==> src/rtl/usb_out_ep_pkt_fifo_pkg.sv <==
// Shared types for the USB OUT endpoint packet FIFO.
// Write-side state encodings and the full-speed packet ceiling.
package usb_out_ep_pkt_fifo_pkg;

  typedef enum logic [1:0] {
    USB_OUT_IDLE    = 2'd0,
    USB_OUT_CAPTURE = 2'd1,
    USB_OUT_COMMIT  = 2'd2
  } usb_out_state_e;

  localparam int USB_MAX_PKT_BYTES = 64;

endpackage

==> src/rtl/usb_out_ep_pkt_mem.sv <==
// Packet storage: NUM_BUFS buffers of DEPTH bytes plus per-buffer length.
// One synchronous write port, one asynchronous (fall-through) read port.
module usb_out_ep_pkt_mem
  import usb_out_ep_pkt_fifo_pkg::*;
#(
  parameter int DEPTH    = 32,
  parameter int NUM_BUFS = 4,
  parameter int AW       = $clog2(DEPTH),
  parameter int BW       = $clog2(NUM_BUFS)
) (
  input  logic          clk,
  input  logic          wr_en,
  input  logic [BW-1:0] wr_buf,
  input  logic [AW-1:0] wr_addr,
  input  logic [7:0]    wr_data,
  input  logic          len_we,
  input  logic [BW-1:0] len_buf,
  input  logic [AW:0]   len_val,
  input  logic [BW-1:0] rd_buf,
  input  logic [AW-1:0] rd_addr,
  output logic [7:0]    rd_data,
  output logic [AW:0]   rd_len
);

  logic [7:0] mem [NUM_BUFS*DEPTH];
  logic [AW:0] len [NUM_BUFS];

  always_ff @(posedge clk) begin
    if (wr_en) mem[{wr_buf, wr_addr}] <= wr_data;
    if (len_we) len[len_buf] <= len_val;
  end

  assign rd_data = mem[{rd_buf, rd_addr}];
  assign rd_len  = len[rd_buf];

endmodule

==> src/rtl/usb_out_ep_pkt_fifo.sv <==
// USB OUT endpoint receive buffer: captures host packets into a ring of
// packet buffers and replays them in order as a byte stream with last.
module usb_out_ep_pkt_fifo
  import usb_out_ep_pkt_fifo_pkg::*;
#(
  parameter int MAX_OUT_PACKET_SIZE = 32,
  parameter int NUM_BUFS            = 4
) (
  input  logic                       clk,
  input  logic                       reset,
  output logic                       out_ep_req,
  input  logic                       out_ep_grant,
  input  logic                       out_ep_data_avail,
  input  logic                       out_ep_setup,
  output logic                       out_ep_data_get,
  input  logic [7:0]                 out_ep_data,
  output logic                       out_ep_stall,
  input  logic                       out_ep_acked,
  input  logic                       flush,
  output logic [7:0]                 rd_data,
  output logic                       rd_valid,
  output logic                       rd_last,
  input  logic                       rd_ready,
  output logic [$clog2(NUM_BUFS):0]  buf_count,
  output logic                       pkt_dropped
);

  localparam int AW = $clog2(MAX_OUT_PACKET_SIZE);
  localparam int BW = $clog2(NUM_BUFS);
  localparam int CW = BW + 1;
  localparam logic [AW+1:0] PKT_MAX  = (AW+2)'(MAX_OUT_PACKET_SIZE);
  localparam logic [CW-1:0] BUF_FULL = CW'(NUM_BUFS);

  if (MAX_OUT_PACKET_SIZE < 8 || MAX_OUT_PACKET_SIZE > USB_MAX_PKT_BYTES ||
      (MAX_OUT_PACKET_SIZE & (MAX_OUT_PACKET_SIZE - 1)) != 0) begin : g_bad_max
    $error("MAX_OUT_PACKET_SIZE must be a power of 2 in 8..64");
  end
  if (NUM_BUFS < 2 || NUM_BUFS > 8 ||
      (NUM_BUFS & (NUM_BUFS - 1)) != 0) begin : g_bad_bufs
    $error("NUM_BUFS must be a power of 2 in 2..8");
  end

  usb_out_state_e state;
  logic [AW:0]    wr_ptr;
  logic [BW-1:0]  wr_buf;
  logic [BW-1:0]  rd_buf;
  logic [AW-1:0]  rd_ptr;
  logic [AW:0]    rd_len;
  logic           data_valid;
  logic           setup_seen;
  logic           room;
  logic           drop;
  logic           commit;
  logic           xfer;
  logic           pop;
  logic           unused_acked;

  assign unused_acked = out_ep_acked;

  // Count the byte still in flight so a buffer never over-fills.
  assign room = ({1'b0, wr_ptr} + (AW+2)'(data_valid)) < PKT_MAX;

  // Inside CAPTURE, requests continue only while bytes keep streaming.
  assign out_ep_req = !reset && !flush && (buf_count < BUF_FULL) &&
                      ((state == USB_OUT_IDLE) ||
                       (state == USB_OUT_CAPTURE && data_valid));

  assign out_ep_data_get = out_ep_req & out_ep_grant &
                           out_ep_data_avail & room;
  assign out_ep_stall = 1'b0;

  assign drop   = setup_seen | (data_valid & out_ep_setup);
  assign commit = (state == USB_OUT_COMMIT) && !pkt_dropped;

  assign rd_valid = (buf_count != '0);
  assign rd_last  = rd_valid && ({1'b0, rd_ptr} == rd_len - (AW+1)'(1));
  assign xfer     = rd_valid & rd_ready;
  assign pop      = xfer & rd_last;

  usb_out_ep_pkt_mem #(
    .DEPTH    (MAX_OUT_PACKET_SIZE),
    .NUM_BUFS (NUM_BUFS)
  ) u_mem (
    .clk     (clk),
    .wr_en   (data_valid & !flush & !reset),
    .wr_buf  (wr_buf),
    .wr_addr (wr_ptr[AW-1:0]),
    .wr_data (out_ep_data),
    .len_we  (commit),
    .len_buf (wr_buf),
    .len_val (wr_ptr),
    .rd_buf  (rd_buf),
    .rd_addr (rd_ptr),
    .rd_data (rd_data),
    .rd_len  (rd_len)
  );

  always_ff @(posedge clk) begin
    if (reset || flush) begin
      state       <= USB_OUT_IDLE;
      wr_ptr      <= '0;
      wr_buf      <= '0;
      rd_buf      <= '0;
      rd_ptr      <= '0;
      buf_count   <= '0;
      data_valid  <= 1'b0;
      setup_seen  <= 1'b0;
      pkt_dropped <= 1'b0;
    end else begin
      data_valid  <= out_ep_data_get;
      pkt_dropped <= 1'b0;
      if (data_valid) wr_ptr <= wr_ptr + (AW+1)'(1);
      unique case (state)
        USB_OUT_IDLE: begin
          setup_seen <= 1'b0;
          if (out_ep_data_get) state <= USB_OUT_CAPTURE;
        end
        USB_OUT_CAPTURE: begin
          setup_seen <= drop;
          if (!out_ep_data_get) begin
            state       <= USB_OUT_COMMIT;
            pkt_dropped <= drop;
          end
        end
        USB_OUT_COMMIT: begin
          wr_ptr <= '0;
          if (!pkt_dropped) wr_buf <= wr_buf + BW'(1);
          state <= USB_OUT_IDLE;
        end
        default: state <= USB_OUT_IDLE;
      endcase
      if (xfer) begin
        if (rd_last) begin
          rd_ptr <= '0;
          rd_buf <= rd_buf + BW'(1);
        end else begin
          rd_ptr <= rd_ptr + AW'(1);
        end
      end
      buf_count <= buf_count + CW'(commit) - CW'(pop);
    end
  end

endmodule

==> config.mk <==
export PLATFORM = ihp-sg13g2
export DESIGN_NAME = usb_out_ep_pkt_fifo
export DESIGN_NICKNAME = d
export VERILOG_FILES = /design/src/rtl/usb_out_ep_pkt_fifo_pkg.sv /design/src/rtl/usb_out_ep_pkt_mem.sv /design/src/rtl/usb_out_ep_pkt_fifo.sv
export SDC_FILE = /design/constraint.sdc
export NUM_CORES = 1
export LEC_CHECK = 0
export BUFFER_PORTS_ARGS = -buffer_cell sg13g2_buf_2
export CORE_MARGIN = 35
export CORE_UTILIZATION = 67
export DETAILED_ROUTE_END_ITERATION = 10
export PLACE_DENSITY_LB_ADDON = 0.12
export SYNTH_ARGS = -nofsm -noshare
export SYNTH_HDL_FRONTEND = slang
export SYNTH_SLANG_ARGS = --single-unit
==> constraint.sdc <==
create_clock -name clk -period 4.6 [get_ports clk]
set_input_delay 0.92 -clock clk [delete_from_list [all_inputs] [get_ports clk]]
set_output_delay 0.92 -clock clk [all_outputs]
set_load 0.005 [all_outputs]
# Yosys cells after proc, flatten, opt, wreduce, memory -nomap -nowiden
# Memory sizes are Yosys's and may differ from the RTL's. A register that Yosys moved wholly into a read port is not among the register bits.
# Cells that the tools add are included.
[totals]
register_bits = 23
ramBits = 1048
in_bits = 16
output_inout_bits = 17
n_memories = 2
[memory_table]
columns = ["memory", "depth", "word_bits", "rd", "rd_clocked_by_memory_dff", "wr", "line_no", "source"]
rows = [
  ["u_mem.mem", 128, 8, 1, 0, 1, "usb_out_ep_pkt_mem.sv:25", "logic [7:0] mem [NUM_BUFS*DEPTH];"],
  ["u_mem.len", 4, 6, 1, 1, 1, "usb_out_ep_pkt_mem.sv:26", "logic [AW:0] len [NUM_BUFS];"],
]
[classes]
n_addsub = 8
magnitude_cmp = 2
n_eq_ne = 5
n_mux = 11
bitwise_logic = 11
reduce_logical = 19
[ops]
columns = ["op", "n"]
rows = [
  ["$and A1 B1 Y1", 8],
  ["$mux W2", 4],
  ["$add A6 B1 Y7", 1],
  ["$lt A7 B6 Y1 const B", 1],
  ["$add A6 B1 Y6 const B", 1],
  ["$eq A5 B6 Y1", 1],
  ["$logic_and A1 B1 Y1", 6],
  ["$reduce_and A2 Y1", 3],
  ["$sub A6 B1 Y6 const B", 1],
  ["$add A5 B1 Y5 const B", 1],
  ["$mux W5", 1],
  ["$add A2 B1 Y2 const B", 2],
  ["$mux W1", 4],
  ["$ne A2 B2 Y1 const B", 2],
  ["$pmux W2 S2", 1],
  ["$add A3 B1 Y3", 1],
  ["$logic_not A1 Y1", 3],
  ["$lt A3 B3 Y1 const B", 1],
  ["$reduce_bool A3 Y1", 1],
  ["$reduce_or A3 Y1", 1],
  ["$sub A3 B1 Y3", 1],
  ["$eq A2 B1 Y1 const B", 1],
  ["$eq A2 B2 Y1 const B", 1],
  ["$logic_not A2 Y1", 1],
  ["6 further kinds", 8],
]

# Logic depth before layout (Yosys ltp)
# Gate-level depths: netlist of run 1.
[logic_depth]
depth_word = 9
ltp_mapped = 10
mapped_depth_nobuf = 7

# Cells and area by module
# Synthesis of run 1 repeated with hierarchy kept, for this count alone.
[hier_totals]
cells_unflattened = 3444
hier_area_um2 = 93110.7
[modules_own_cells]
columns = ["module", "instances", "cells_each", "area_per_inst_um2", "seq_area_each_um2"]
rows = [
  ["usb_out_ep_pkt_mem", 1, 3295, 90735.6, 51340.3],
  ["usb_out_ep_pkt_fifo", 1, 149, 2375.0, 1126.7],
]

# Least setup slack after synthesis of run 1
# No wires, ideal clock.
[synth_path]
path_type = "input-to-output"
startpoint = "input flush"
endpoint = "output out_ep_data_get"
arrival_time_ps = 1583
t_required_ps = 3680
slack_ps = 2097
stages = 4
cell_sequence = "or2_1 -> buf_2 -> nor4_1 -> and4_1"
[synth_via]
elab_chain_len = 7
[synth_lines]
columns = ["item", "line_no", "source"]
rows = [
  ["start: declaration", "usb_out_ep_pkt_fifo.sv:19", "input logic flush,"],
  ["$logic_not A1 Y1", "usb_out_ep_pkt_fifo.sv:64", "assign out_ep_req = !reset && !flush && (buf_count < BUF_FULL) &&"],
  ["$logic_and A1 B1 Y1 (3 in series)", "usb_out_ep_pkt_fifo.sv:64", ""],
  ["net out_ep_req", "usb_out_ep_pkt_fifo.sv:11", "output logic out_ep_req,"],
  ["$and A1 B1 Y1 (2 in series)", "usb_out_ep_pkt_fifo.sv:68", "assign out_ep_data_get = out_ep_req & out_ep_grant &"],
  ["$and A1 B1 Y1", "usb_out_ep_pkt_fifo.sv:69", "out_ep_data_avail & room;"],
  ["end: declaration", "usb_out_ep_pkt_fifo.sv:15", "output logic out_ep_data_get,"],
]
# The timed path passes the listed nets, and every way through them passes these cells.

# Final worst setup path of run 1
[layout_path]
startpoint = "register rd_ptr[0]"
endpoint = "output rd_data[2]"
[layout_via]
elab_chain_len = 1
[layout_lines]
columns = ["item", "line_no", "source"]
rows = [
  ["start: declaration", "usb_out_ep_pkt_fifo.sv:47", "logic [AW-1:0] rd_ptr;"],
  ["start signal: assignment", "usb_out_ep_pkt_fifo.sv:137", "rd_ptr <= rd_ptr + AW'(1);"],
  ["$mem_v2 Z128 W8", "--", ""],
  ["end: declaration", "usb_out_ep_pkt_fifo.sv:20", "output logic [7:0] rd_data,"],
]
# Every way passes these cells.

==> summary.md, run 1 <==
| Metric | Value |
|---|---|
| WP data required | 3.68 ns |
| Register area share after synthesis | 58.0% |
| First-pass GRT wire length | 240 mm |
| Ys flop type | dfrbpq_1 |
| Post-CTS Setup Inserts | 0 |
| Via count | 27,700 |
| Worst Clk Skew | 0.0147 ns |
| Post-DP HPWL | 118 mm |
| Synth area leader | dfrbpq_1 |
| Multi-input gate area | 34,700 um2 |
| Startpoint class of the critical path | register |
| Status | finished with violations |
| Wire per inst | 36.7 um |
| Setup tns final | 0 ns |
| Initial antenna violation count | 1 |
| Ranking of synthesized cells by area | dfrbpq_1, mux2_1, mux4_1 |
| Crit path DAT | 2.88 ns |
| # diodes | 0 |
| CTS tree | built |
| Clk root buf | buf_16 |
| Metal3 track demand over resource | 17.4% |
| Pins over their fanout limit | 1 |
| Critical Path End Type | primary output |
| Row count | 96 |
| Vias/cell | 6.30 |
| Count of input and output buffers | 30 |
| Hold Path Depth | 2 |
| Later-pin clock latency in the skew report | 0.41 ns |
| Crit path time final | 3.80 ns |
| Reg clk slew, reported paths | 0.02 ns |
| Reg-to-reg slack, setup | 1.92 ns |
| # hold bufs at CTS | 0 |
| Core area | 133,000 um2 |
| Global routing's busiest layer | Metal2 |
| P_leak | 2500 nW |
| Fin cells | 4,394 |
| Mapped Area | 90,600 um2 |
| Failing checks | fanout limit |
| Min Hold Slack | 0.281 ns |
| Pin count of the biggest net entering global routing | 17 |
| Max Cap Viol | 0 |
| # clock sinks | 1,073 |
| Die area | 192,000 um2 |
| Clk buf depth | 4 |
| # setup viols final | 0 |
| Worst min-delay path class | reg -> reg |
| Slew headroom | 56.8% |
| Drt pass-1 iters | 4 |
| Fmax | 0.263 GHz |
| Drc violations | 0 |
| Metal2 usage | 26.2% |
| RR Startpoint | wr_ptr[1]$_SDFFE_PP0P_ |
| Starting Density | 67.9% |
| Final Max Slew Viols | 0 |
| Post-synth top cells | dfrbpq_1, mux2_1, mux4_1, buf_1, buf_2 |
| Final WL | 161 mm |
| Post-detailed-route count of antenna-violating nets | 0 |
| Vias in the first global route | 30,000 |
| Area Growth Syn to Fin | 17.5% |
| Final Cycle Share | 82.5% |
| Cells after Synth | 3,185 |
| R2r endpoint | u_mem.mem[53][0]$_DFFE_PP_ |
| # fillers | 4,320 |
| Initial DRC count | 1,506 |
| Average size of a mapped cell | 28.5 um2 |
| Crit Path Class | reg -> out |
| Hold path start | setup_seen$_SDFFE_PP0P_ |
| Post-synth top area share | 58.0% |
| Maximum vdd drop | 0.00308 V |
| GR Util All Layers | 10.8% |
| Placed insts | 4,201 |
| Worst-Margin Slew | 1.08 ns |
| Cells on worst reg2reg path | 5 |
| Num ports | 33 |
| H-tree levels | 5 |
| # Taps | 0 |
| RePlAce Congestion | 0.476 |
| Hold endpoint | pkt_dropped$_SDFF_PP0_ |
| Metal4 Usage GRT | 0.347% |
| # resized after CTS | 0 |
| Netlist cell types | 29 |
| Core Util, Final | 79.8% |
| Post-synthesis register bit count | 1,073 |
| Pwr/cell area | 208 nW/um2 |
| Hold Fails Final Rpt | 0 |
| Register area | 52,600 um2 |
| Count leader, synth | dfrbpq_1 |
| RSZ-0062 raised after global routing | false |
| Final nets | 4,403 |
| Die W | 438 um |
| CTS Buf Count | 184 |
| Die height | 438 um |
| Warnings, synthesis | 1 |
| Crit Path Max Fanout | 8 |
| GRT overflow | 0 |
| Share of cells above drive strength 1 | 5.30% |
## state kept, by name (all words and copies together) (netlist names), named ones only
name / flops
buf_count: 3
data_valid: 1
pkt_dropped: 1
rd_buf: 2
rd_ptr: 5
setup_seen: 1
state: 2
u_mem.len: 24
u_mem.mem: 1024
wr_buf: 2
wr_ptr: 6
## cell usage in the layout (no fill, tap or decap), types with 9 or more instances in the layout
master,n
nor3_1,9
or2_1,9
inv_1,15
nand2_1,69
and2_1,9
buf_2,39
nor2_1,114
a21oi_1,10
tiehi,1073
mux2_1,1061
dfrbpq_1,1073
mux4_1,342
buf_1,306
buf_16,192
nand2b_1,13
nor2b_1,9
## per-stage QoR
stage / power [W] / cell area, um2 / worst slack (ns)
3_3_place_gp: 0.0132 / 97800 / 1.14
5_1_grt: 0.0225 / 106000 / 0.622
4_1_cts: 0.0221 / 106000 / 0.736
2_1_floorplan: 0.0131 / 98400 / 2.10
3_5_place_dp: 0.0132 / 97800 / 1.10
6_report: 0.0221 / 106000 / 0.804
## cell type report
class / count / area share (%)
flip-flops and latches: 1073 / 49.4
multi-input cells: 1694 / 32.6
clock buffers: 192 / 8.18
tie cells: 1074 / 7.32
repair buffers: 346 / 2.43
inverters: 14 / 0.0716
clock inverters: 1 / 0.00511
## logic make-up after synthesis
family	Yosys count	share of synthesized area, %
buf+inv	416	3.68
xor+xnor	11	0.176
compound gates	17	0.170
simple gates	263	2.36
mux	1403	35.6
other cells	2	0.0160
flops	1073	58.0
## layer usage
layer,up-vias,wire length (um)
Metal2,13000,85800
Metal4,4,3800
Metal1,14200,-
Metal5,-,24
Metal3,432,71700
## power breakdown
| part | switching (W) | internal (W) |
|---|---|---|
| sequential | 0.0000212 | 0.0127 |
| combinational | 0.000294 | 0.000138 |
| clock | 0.00287 | 0.00607 |
| total | 0.00319 | 0.0189 |
## worst max-delay path by stage
stage | slack [ns] | depth (start not counted) | startpoint | endpoint
global placement | 1.14 | 6 | flush | u_mem.mem[53][3]$_DFFE_PP_
finish | 0.80 | 8 | rd_ptr[0]$_SDFFE_PP0P_ | rd_data[2]
detailed placement | 1.10 | 6 | flush | u_mem.mem[53][2]$_DFFE_PP_
CTS | 0.74 | 8 | rd_ptr[0]$_SDFFE_PP0P_ | rd_data[2]
global route | 0.62 | 8 | rd_ptr[0]$_SDFFE_PP0P_ | rd_data[3]
floorplan | 2.10 | 4 | flush | out_ep_data_get
## worst max-delay path, stage by stage, from the launching register on
cell and delay [ns]:
dfrbpq_1 0.38, buf_2 0.27, buf_2 0.21, buf_1 0.32
mux4_1 0.35, mux4_1 0.32, mux4_1 0.29, mux2_1 0.22
buf_2 0.12
No activity file was read; power rests on OpenSTA's default activity.
==> run 2: changes to the inputs <==
- ABC_AREA: unset -> 1
- CORE_UTILIZATION: 67 -> 62
- clock period: 4.6 -> 3.6 ns (I/O delays scaled with it)
==> run 2 against run 1 <==
Net effect: the flow still finishes with violations (fanout limit); sequential cell count stayed put; clock power is 29% higher; combinational power is 7.9% higher; cell count is 66% higher; non-clock buffer count is 474 higher; hold slack better by 0.0028 ns; total power is 27% higher; sequential power is 28% higher; highest routed layer unchanged.
==> summary.md, run 2 <==
| Metric | Value |
|---|---|
| Commonest non-fill, non-tap cell in the layout | nand2_1 |
| Crit path time final | 3.35 ns |
| Core Util, Final | 74.9% (was 79.8%) |
| Clock share of power | 40.8% (was 40.4%) |
| Cells after Synth | 5,823 (was 3,185) |
| CTS Buf Count | 184 (unchanged) |
| Maximum vdd drop | 0.00816 V (was 0.00308 V) |
| Switching power | 0.00412 W (was 0.00319 W) |
| Biggest regs | u_mem.mem (1024), u_mem.len (24), wr_ptr (6) (unchanged) |
| Drc violations | 0 (unchanged) |
| Die area | 208,000 um2 (was 192,000 um2) |
| Drt pass-1 iters | 6 (was 4) |
| Sequential Power Share | 57.5% (was 57.6%) |
| Startpoint class of the critical path | register (unchanged) |
| Clk buf depth | 4 (unchanged) |
| First-pass GRT wire length | 301 mm (was 240 mm) |
| Mapped Area | 92,600 um2 (was 90,600 um2) |
| Post-detailed-route count of antenna-violating nets | 0 (unchanged) |
| Setup tns final | 0 ns (unchanged) |
| Wire per inst | 27.6 um (was 36.7 um) |
| Post-CTS Setup Inserts | 0 (unchanged) |
| Status | finished with violations (unchanged) |
| Critical Path End Type | primary output (unchanged) |
| Later-pin clock latency in the skew report | 0.40 ns (was 0.41 ns) |
| Synth area leader | dfrbpq_1 (unchanged) |
| Worst min-delay path class | reg -> reg (unchanged) |
| Worst Clk Skew | 0.0115 ns (was 0.0147 ns) |
| # clock sinks | 1,073 (unchanged) |
| Setup ws final | 0.255 ns (was 0.804 ns) |
| # Taps | 0 (unchanged) |
| RSZ-0062 raised after global routing | false (unchanged) |
| Netlist cell types | 36 (was 29) |
| Commonest cells after routing, fill and taps aside | nand2_1, tiehi, dfrbpq_1, o21ai_1, buf_1 (was dfrbpq_1, tiehi, mux2_1, mux4_1, buf_1) |
| Register area share after synthesis | 56.8% (was 58.0%) |
| Pwr/cell area | 255 nW/um2 (was 208 nW/um2) |
| Reg with most FFs | u_mem.mem (unchanged) |
| Row count | 101 (was 96) |
| Die height | 457 um (was 438 um) |
| P_leak | 2980 nW (was 2500 nW) |
| Die W | 457 um (was 438 um) |
| Crit path DAT | 2.63 ns (was 2.88 ns) |
| CTS tree | built (unchanged) |
| RePlAce Congestion | 0.498 (was 0.476) |
| Final Cycle Share | 92.9% |
| Pin count of the biggest net entering global routing | 17 (unchanged) |
| Warnings, synthesis | 1 (unchanged) |
| Fmax | 0.299 GHz |
| Crit Path Class | reg -> out (unchanged) |
| Crit Path Max Fanout | 8 (unchanged) |
| Finished Cell Area | 111,000 um2 (was 106,000 um2) |
| Average size of a mapped cell | 15.9 um2 (was 28.5 um2) |
| Count leader, synth | nand2_1 (was dfrbpq_1) |
| # hold bufs at CTS | 0 (unchanged) |
| Post-synth top area share | 56.8% (was 58.0%) |
| Max Cap Viol | 0 (unchanged) |
| Reg clk slew, reported paths | 0.02 ns (about the same) |
| Final WL | 201 mm (was 161 mm) |
| Final Max Slew Viols | 0 (unchanged) |
| Slew headroom | 73.9% (was 56.8%) |
| # setup viols final | 0 (unchanged) |
| # diodes | 0 (unchanged) |
| Num ports | 33 (unchanged) |
| Share of cells above drive strength 1 | 4.54% (was 5.30%) |
| Hold Fails Final Rpt | 0 (unchanged) |
| Sw Share | 14.7% (was 14.4%) |
| Vias in the first global route | 42,300 (was 30,000) |
| Initial DRC count | 2,988 (was 1,506) |
| Clk root buf | buf_16 (unchanged) |
| Post-synth top cells | nand2_1, dfrbpq_1, o21ai_1, nand3_1, nand2b_1 (was dfrbpq_1, mux2_1, mux4_1, buf_1, buf_2) |
| H-tree levels | 5 (unchanged) |
| Overall Power | 0.0281 W (was 0.0221 W) |
| Core area | 148,000 um2 (was 133,000 um2) |
| GRT overflow | 0 (unchanged) |
| Post-synthesis register bit count | 1,073 (unchanged) |
| Initial antenna violation count | 1 (unchanged) |
| Placement Setup Slack | 0.395 ns (was 1.10 ns) |
| Via count | 43,900 (was 27,700) |
| Starting Density | 62.8% (was 67.9%) |
| Largest register FFs | 1,024 (unchanged) |
| Ys flop type | dfrbpq_1 (unchanged) |
| Post-DP HPWL | 152 mm (was 118 mm) |
| Placed instance area | 102,000 um2 (was 97,800 um2) |
| Worst-Margin Slew | 0.655 ns (was 1.08 ns) |
| GR Util All Layers | 12.0% (was 10.8%) |
| Final nets | 7,284 (was 4,403) |
| Comb pwr share | 1.7% (was 2.0%) |
| Ranking of synthesized cells by area | dfrbpq_1, nand2_1, o21ai_1 (was dfrbpq_1, mux2_1, mux4_1) |
| Count of input and output buffers | 30 (unchanged) |
| Failing checks | fanout limit (unchanged) |
| Pins over their fanout limit | 1 (unchanged) |
| WP data required | 2.88 ns (was 3.68 ns) |
| Internal power | 0.0240 W (was 0.0189 W) |
| Area Growth Syn to Fin | 19.3% (was 17.5%) |
| Vias/cell | 6.04 (was 6.30) |
## run 2: final timing paths
check	startpoint	endpoint	slack [ns]	cells past startpoint
setup / recovery	rd_ptr[1]$_SDFFE_PP0P_	rd_data[0]	0.25	13
hold / removal	u_mem.mem[80][7]$_DFFE_PP_	u_mem.mem[80][7]$_DFFE_PP_	0.28	2
setup reg to reg	rd_ptr[3]$_SDFFE_PP0P_	buf_count[2]$_SDFF_PP0_	1.24	12
hold reg to reg	u_mem.mem[80][7]$_DFFE_PP_	u_mem.mem[80][7]$_DFFE_PP_	0.28	2
## run 2: timing repair
item	CTS	global route
pin swaps	0	1
endpoints found under the hold margin	0	0
gates resized for setup	7	11
setup endpoints to repair	6	7
## run 2: cell type report
class	count	area, um2
Clock buffer	192	8710
Multi-Input combinational cell	4063	34800
Tie cell	1074	7790
Inverter	52	330
Clock inverter	1	5.44
Timing Repair Buffer	820	6360
Sequential cell	1073	52600
Fill cell	6364	37000
## run 2: metal layers
| layer | share of wire [%] | vias to the layer above | GRT usage [%] | wire length [um] |
|---|---|---|---|---|
| Metal5 | 0.33 | - | 0.0969 | 658 |
| Metal4 | 5.6 | 30 | 0.457 | 11200 |
| Metal3 | 44 | 1535 | 19.7 | 89200 |
| Metal2 | 50 | 20300 | 28.7 | 100000 |
| Metal1 | - | 22100 | - | - |
## run 2: cell families (layout without fill, tap and decap cells)
group,Yosys count,after routing,synth area share (%)
compound gates,1415,1415,14.1
xor+xnor,7,7,0.110
buf+inv,685,1065,5.76
flops,1073,1073,56.8
mux,8,8,0.157
other cells,2,1074,0.0157
simple gates,2633,2633,23.1
## run 2: through the flow
step	std cells	hold WS (ns)
floorplan	6895	0.266
global placement	7082	0.274
detailed placement	7082	0.278
CTS	7275	0.286
global route	7275	0.293
finish	7275	0.283
## run 2: power by group through the flow
stage	Clock, W	Combinational [W]	Sequential [W]
2_1_floorplan	0	0.000262	0.0163
3_3_place_gp	0	0.000433	0.0163
3_5_place_dp	0	0.000436	0.0163
4_1_cts	0.0115	0.000439	0.0162
5_1_grt	0.0119	0.000520	0.0162
6_report	0.0115	0.000466	0.0162
## run 2: critical path, cell delays in order (launching register included)
cell,delay (ns)
dfrbpq_1,0.21
inv_2,0.14
buf_8,0.14
buf_2,0.18
buf_1,0.25
buf_1,0.22
nand3_1,0.14
nand3_1,0.06
nand3_1,0.08
a21oi_1,0.21
nor4_1,0.11
buf_1,0.11
a22oi_1,0.21
buf_2,0.15
